==> config.mk <==
export PLATFORM = ihp-sg13g2
export DESIGN_NAME = interrupt_arbiter_flat
export DESIGN_NICKNAME = d
export VERILOG_FILES = /design/src/rtl/interrupt_arbiter_if.sv /design/src/rtl/interrupt_arbiter.sv /design/src/flat_wrapper.sv
export SDC_FILE = /design/constraint.sdc
export NUM_CORES = 1
export LEC_CHECK = 0
export BUFFER_PORTS_ARGS = -buffer_cell sg13g2_buf_2
export CORE_MARGIN = 25
export CORE_UTILIZATION = 25
export CTS_CLUSTER_SIZE = 5
export DETAILED_ROUTE_END_ITERATION = 16
export PLACE_DENSITY = 0.62
export SYNTH_ARGS = -nofsm -noshare
export SYNTH_HDL_FRONTEND = slang
export SYNTH_SLANG_ARGS = --single-unit
==> constraint.sdc <==
create_clock -name clk -period 1.3 [get_ports clk]
set_input_delay 0.26 -clock clk [delete_from_list [all_inputs] [get_ports clk]]
set_output_delay 0.26 -clock clk [all_outputs]
set_load 0.01 [all_outputs]
==> src/rtl/interrupt_arbiter_if.sv <==
// rtl/interrupt_arbiter_if.sv - request/acknowledge bus between devices, CPU and interrupt_arbiter
interface interrupt_arbiter_if;
    logic [3:0]  req;
    logic        mask_we;
    logic [3:0]  mask_din;
    logic        inta;
    logic        eoi;
    logic        int_out;
    logic [3:0]  ack;
    logic [31:0] vector;
    logic        busy;
    logic [3:0]  mask;

    modport slave (
        input  req, mask_we, mask_din, inta, eoi,
        output int_out, ack, vector, busy, mask
    );

    modport master (
        output req, mask_we, mask_din, inta, eoi,
        input  int_out, ack, vector, busy, mask
    );
endinterface

==> src/rtl/interrupt_arbiter.sv <==
// rtl/interrupt_arbiter.sv - 4-input interrupt arbiter, IDLE/PEND/ACK/SERVICE handshake
// Optional INTERRUPT_ARBITER_ROUND_ROBIN_EN replaces fixed lowest-index priority with rotating priority.
module interrupt_arbiter #(
    parameter logic [31:0] VECTOR_BASE = 32'h0000_0010
) (
    input  logic               clk,
    input  logic               rst,
    interrupt_arbiter_if.slave bus_if
);
    typedef enum logic [1:0] {IDLE, PEND, ACK, SERVICE} state_t;

    state_t     state_q, state_d;
    logic [1:0] winner_q, winner_d;
    logic [3:0] mask_q, mask_d;
    logic [3:0] eligible;
    logic [1:0] pick;

    assign eligible = bus_if.req & ~mask_q;

`ifdef INTERRUPT_ARBITER_ROUND_ROBIN_EN
    logic [1:0] ptr_q, ptr_d;

    // Search upward from the pointer, wrapping; first hit wins.
    always_comb begin
        logic       found;
        logic [1:0] idx;
        pick  = ptr_q;
        found = 1'b0;
        idx   = 2'd0;
        for (int i = 0; i < 4; i++) begin
            idx = ptr_q + 2'(i);
            if (!found && eligible[idx]) begin
                pick  = idx;
                found = 1'b1;
            end
        end
    end
`else
    always_comb begin
        pick = 2'd0;
        if (eligible[0])      pick = 2'd0;
        else if (eligible[1]) pick = 2'd1;
        else if (eligible[2]) pick = 2'd2;
        else if (eligible[3]) pick = 2'd3;
    end
`endif

    always_ff @(posedge clk or posedge rst) begin
        if (rst) begin
            state_q  <= IDLE;
            winner_q <= 2'd0;
            mask_q   <= 4'b0000;
`ifdef INTERRUPT_ARBITER_ROUND_ROBIN_EN
            ptr_q    <= 2'd0;
`endif
        end else begin
            state_q  <= state_d;
            winner_q <= winner_d;
            mask_q   <= mask_d;
`ifdef INTERRUPT_ARBITER_ROUND_ROBIN_EN
            ptr_q    <= ptr_d;
`endif
        end
    end

    always_comb begin
        state_d  = state_q;
        winner_d = winner_q;
        mask_d   = bus_if.mask_we ? bus_if.mask_din : mask_q;
`ifdef INTERRUPT_ARBITER_ROUND_ROBIN_EN
        ptr_d    = ptr_q;
`endif
        case (state_q)
            IDLE: begin
                if (|eligible) begin
                    state_d  = PEND;
                    winner_d = pick;
                end
            end
            PEND: begin
                // An acknowledge on the same edge as a withdrawal still commits.
                if (bus_if.inta) begin
                    state_d = ACK;
`ifdef INTERRUPT_ARBITER_ROUND_ROBIN_EN
                    ptr_d   = winner_q + 2'd1;
`endif
                end else if (!eligible[winner_q]) begin
                    state_d = IDLE;
                end
            end
            ACK:     state_d = SERVICE;
            SERVICE: if (bus_if.eoi) state_d = IDLE;
            default: state_d = IDLE;
        endcase
    end

    always_comb begin
        bus_if.int_out = (state_q == PEND);
        bus_if.busy    = (state_q == SERVICE);
        bus_if.ack     = 4'b0000;
        bus_if.vector  = 32'h0;
        if (state_q == ACK) begin
            bus_if.ack    = 4'b0001 << winner_q;
            bus_if.vector = VECTOR_BASE + {30'd0, winner_q};
        end
    end

    assign bus_if.mask = mask_q;
endmodule
==> src/flat_wrapper.sv <==
// flat-port wrapper written by rule: the top's interface ports become plain ports
module interrupt_arbiter_flat 
#(
    parameter logic [31:0] VECTOR_BASE = 32'h0000_0010
)
  (clk, rst, bus_if_req, bus_if_mask_we, bus_if_mask_din, bus_if_inta, bus_if_eoi, bus_if_int_out, bus_if_ack, bus_if_vector, bus_if_busy, bus_if_mask);
  interrupt_arbiter_if bus_if_i ();
  input  logic clk;
  input  logic rst;
  input wire logic [$bits(bus_if_i.req)-1:0] bus_if_req;
  input wire logic [$bits(bus_if_i.mask_we)-1:0] bus_if_mask_we;
  input wire logic [$bits(bus_if_i.mask_din)-1:0] bus_if_mask_din;
  input wire logic [$bits(bus_if_i.inta)-1:0] bus_if_inta;
  input wire logic [$bits(bus_if_i.eoi)-1:0] bus_if_eoi;
  output wire logic [$bits(bus_if_i.int_out)-1:0] bus_if_int_out;
  output wire logic [$bits(bus_if_i.ack)-1:0] bus_if_ack;
  output wire logic [$bits(bus_if_i.vector)-1:0] bus_if_vector;
  output wire logic [$bits(bus_if_i.busy)-1:0] bus_if_busy;
  output wire logic [$bits(bus_if_i.mask)-1:0] bus_if_mask;
  assign bus_if_i.req = bus_if_req;
  assign bus_if_i.mask_we = bus_if_mask_we;
  assign bus_if_i.mask_din = bus_if_mask_din;
  assign bus_if_i.inta = bus_if_inta;
  assign bus_if_i.eoi = bus_if_eoi;
  assign bus_if_int_out = bus_if_i.int_out;
  assign bus_if_ack = bus_if_i.ack;
  assign bus_if_vector = bus_if_i.vector;
  assign bus_if_busy = bus_if_i.busy;
  assign bus_if_mask = bus_if_i.mask;
  interrupt_arbiter #(.VECTOR_BASE(VECTOR_BASE)) u_core (.clk(clk), .rst(rst), .bus_if(bus_if_i));
endmodule
Yosys cells after proc, flatten, opt, wreduce, memory -nomap -nowiden:

Index checks and enable logic that the tools add are counted.

* register bits: 8
* bits in latches: 0
* bits in writable memories: 0
* ROM bits: 0
* input port bits: 13
* output and inout port bits: 42
* memories kept: 0

* $add $sub $neg: 1
* multiply operators: 0
* divide/modulo/power cells: 0
* magnitude comparators: 1
* equal/unequal tests: 6
* shift-type cells: 1
* multiplexer cells: 13
* bitwise operators: 2
* reduce and logical (&&, ||, !) cells: 4

Operator list (number)
* 32-bit 2-to-1 mux: 1
* 2-bit 2-to-1 mux: 8
* 2-bit one-hot mux with 4 select lines: 1
* 5-bit by 2-bit adder with 6-bit output, first input constant: 1
* 4-bit AND: 1
* 2-bit equality test, second input constant: 2
* 4-bit 2-to-1 mux: 1
* 4-bit NOT: 1
* 4-bit OR reduction: 1
* 1-bit by 2-bit << shifter with 4-bit output, first input constant: 1
* 2-bit by 3-bit less-than comparator with 1-bit output, second input constant: 1
* 3-bit inequality test, second input constant: 1
* 3-bit AND reduction: 1
* 1-bit binary-select mux with 2-bit select: 1
* 2-bit by 1-bit equality test with 1-bit output, second input constant: 1
* 2-bit zero test: 1
* 2-bit by 1-bit inequality test with 1-bit output, second input constant: 1
* 2-bit inequality test, second input constant: 1
* 2-bit AND reduction: 1
* 1-bit 2-to-1 mux: 1

Longest topological paths before layout:

* word-level depth: 7
* mapped depth: 4
* depth with buffers taken out: 4

Worst setup path before layout:

No wires, ideal clock.

* path kind: reg-to-output
* from: register u_core.state_q[0]
* to: output port bus_if_ack[2]
* data arrival time: 0.637 ns
* data required time: 1.040 ns
* path slack: 0.403 ns
* stages on the path, launching flop included: 5
* cells stage by stage: dfrbpq_1 > nand2b_1 > inv_1 > and2_1 > and2_1

* word-level cells in the longest chain between the ends: 2

Ends and longest elaborated chain
* start: declaration: line interrupt_arbiter.sv:12 `state_t state_q, state_d;`
* start signal: assignment: line interrupt_arbiter.sv:57 `state_q <= state_d;`
* 2-bit equality test: line interrupt_arbiter.sv:102 `if (state_q == ACK) begin`
* 4-bit 2-to-1 mux: line interrupt_arbiter.sv:102
* end: declaration: line flat_wrapper.sv:16 `output wire logic [$bits(bus_if_i.ack)-1:0] bus_if_ack;`

No other way between the ends.

Worst setup path after layout:

* from: register u_core.state_q[1]
* to: output port bus_if_ack[2]

The elaborated chain is that of the path after synthesis.

==> impl_metrics.tcl <==
set metrics [dict create \
    rsz0062_at_grt "no" \
    drc_errors 0 \
    fin_skew_ns 0.00300 \
    switching_share_pct 28.8 \
    powerDensity_mw_per_mm2 713 \
    worstMarginPinSlew_ns 0.206 \
    first_pass_iters 4 \
    drt_iter0_drc 29 \
    num-nets-final 117 \
    clk_latency_ns 0.15 \
    synth_top_area_share_pct 38.7 \
    dr_wl_metal3_um 1410 \
    gr-usage-metal2_pct 6.68 \
    worstSetupPathType "reg -> out" \
    mostFrequentLayoutCells "tielo (29), buf_2 (28), dfrbpq_1 (8)" \
    regArea_sq_um 392 \
    cts_hold_buf 0 \
    ys.warnings.count 1 \
    clock-sinks 8 \
    drive_gt1_share_pct 30.4 \
    core_area_sq_mm 0.00380 \
    p_comb_share_pct 36.5 \
    num_io_pins 55 \
    dieArea_sq_mm 0.0129 \
    setup_tns_ns 0 \
    grt_util_all_layers_pct 3.04 \
    tap_cells 0 \
    drv_fanout 0 \
    wl_metal4_um 3 \
    cp_max_fo 6 \
    hold_violations 0 \
    cts_max_level 1 \
    status "finished, final reports clean" \
    grt_pass1_wl_um 3840 \
    overflow 0 \
    maxCapViolCount 0 \
    portBuffers 25 \
    ctsRootBufferMaster "buf_2" \
    p_leak_uw 0.160 \
    viasPerCell 4.01 \
    cp.required_ns 1.04 \
    die_y_um 114 \
    metal3_usage_pct 5.56 \
    post-route-period-util_pct 87.1 \
    synth_area_leaders "dfrbpq_1 (39%), buf_1 (21%), mux2_1 (9.0%)" \
    fin_cells 102 \
    cp-start-kind "flip-flop" \
    start_util_pct 26.6 \
    postCtsSetupBuffers 0 \
    wl_metal2_um 1310 \
    clockBufferDepth 2 \
    slew_violations 0 \
    antenna_found_initial 0 \
    multiInputGateArea_sq_um 386 \
    cp_data_arrival_time_ns 0.87 \
    end_kind "output pin" \
    cts_tree "built" \
    setup_violations 0 \
    syn_inst 75 \
    cts_resized 0 \
    diodes 0 \
    dp.cells 99 \
    syn_area_sq_mm 0.00101 \
    intPower_uw 639 \
    ys_types 15 \
    fin_crit_ns 1.13 \
    rows 16 \
    ys_seq_elements 8 \
    dp.final_hpwl_um 2490 \
    n_fill_cell 274 \
    cts_buffers 3 \
    metal4_usage_pct 0 \
    grt_max_degree 9 \
    place_congestion 0.557 \
    fp.dieW_um 114 \
    seqPwrFrac_pct 53.5 \
    p_total_uw 898 \
    area_growth_pct 24.4 \
    vias 409 \
    final_common_cell "tielo" \
    power.switching_uw 259 \
    fmax_ghz 0.883 \
    drt_wl_total_um 2720 \
    hold_path_class "in -> reg" \
    post_synth.cell_area_avg_sq_um 13.5 \
    maxSlewHeadroom_pct 91.8 \
    top_usage_layer "Metal2" \
    yosys.area.top_type "dfrbpq_1" \
    grt_pass1_vias 486 \
    wl_per_cell_um 26.7 \
    yosysSeqAreaShare_pct 38.7 \
    p_clk_share_pct 10.0 \
    final_antenna_net_count 0 \
    ir_drop_uv 2550 \
    path_clk_slew_ns 0.04 \
]
sequential cells by signal, indices dropped and copies added (netlist names):
signal              flops
u_core.state_q          2
u_core.bus_if.mask      4
u_core.winner_q         2
kinds of logic after synthesis:
group           Yosys count  synth area share [%]
simple gates             21                  19.2
buf+inv                  32                  22.4
other cells               1                 0.717
compound gates            7                  6.27
flops                     8                  38.7
mux                       6                  12.7
cell type report:
| type | instances | share of cell area [%] |
|---|---|---|
| Clock buffer | 3 | 2.16 |
| Inverter | 3 | 1.30 |
| Multi-Input combinational cell | 34 | 30.7 |
| Sequential cell | 8 | 31.1 |
| Tie cell | 29 | 16.7 |
| Timing Repair Buffer | 25 | 18.0 |
through the flow:
step | area, sq um | setup slack [ns] | hold slack [ns] | utilization [%]
after floorplan | 1220 | 0.403 | 0.299 | -
after CTS | 1260 | 0.161 | 0.296 | 33.1
final | 1260 | 0.168 | 0.303 | 33.1
after global routing | 1260 | 0.0514 | 0.287 | 33.1
after global placement | 1230 | 0.355 | 0.324 | 32.4
after detailed placement | 1230 | 0.336 | 0.328 | 32.4
synthesized netlist by cell type:
cell type  instances
inv_1              3
mux2_1             5
o21ai_1            2
nor2_1             4
dfrbpq_1           8
a21oi_1            5
nor3_1             2
tielo              1
or2_1              2
buf_1             29
nor2b_2            3
mux4_1             1
and2_1             5
nor2b_1            3
nand2b_1           2
layer usage:
metal   up-vias  part of all wire (%)
Metal4        0                  0.11
Metal1      243                     -
Metal2      164                    48
Metal5        -                     0
Metal3        2                    52
power groups by stage:
stage	clock network (uW)	logic (uW)	registers [uW]
finish	90.1	328	481
global route	109	367	495
CTS	94.0	326	482
detailed placement	0	324	486
global placement	0	317	484
floorplan	0	219	474
final timing paths:
| path | startpoint | endpoint | slack [ns] | cells past startpoint |
|---|---|---|---|---|
| max in group asynchronous | rst | u_core.bus_if.mask[0] | 0.79 | 2 |
| hold reg to reg | u_core.winner_q[1] | u_core.winner_q[1] | 0.34 | 2 |
| setup / recovery | u_core.state_q[1] | bus_if_ack[2] | 0.17 | 5 |
| setup reg to reg | u_core.bus_if.mask[2] | u_core.winner_q[0] | 0.47 | 4 |
| hold / removal | bus_if_mask_din[0] | u_core.bus_if.mask[0] | 0.30 | 2 |
| min in group asynchronous | rst | u_core.state_q[0] | 0.48 | 2 |
worst max-delay path: stages, from the launching register on:
cell and delay (ns):
dfrbpq_1 0.24, nand2b_1 0.13, inv_1 0.07, and2_1 0.11, and2_1 0.09, buf_2 0.08
Note: power is estimated with default switching activity, not from simulation.
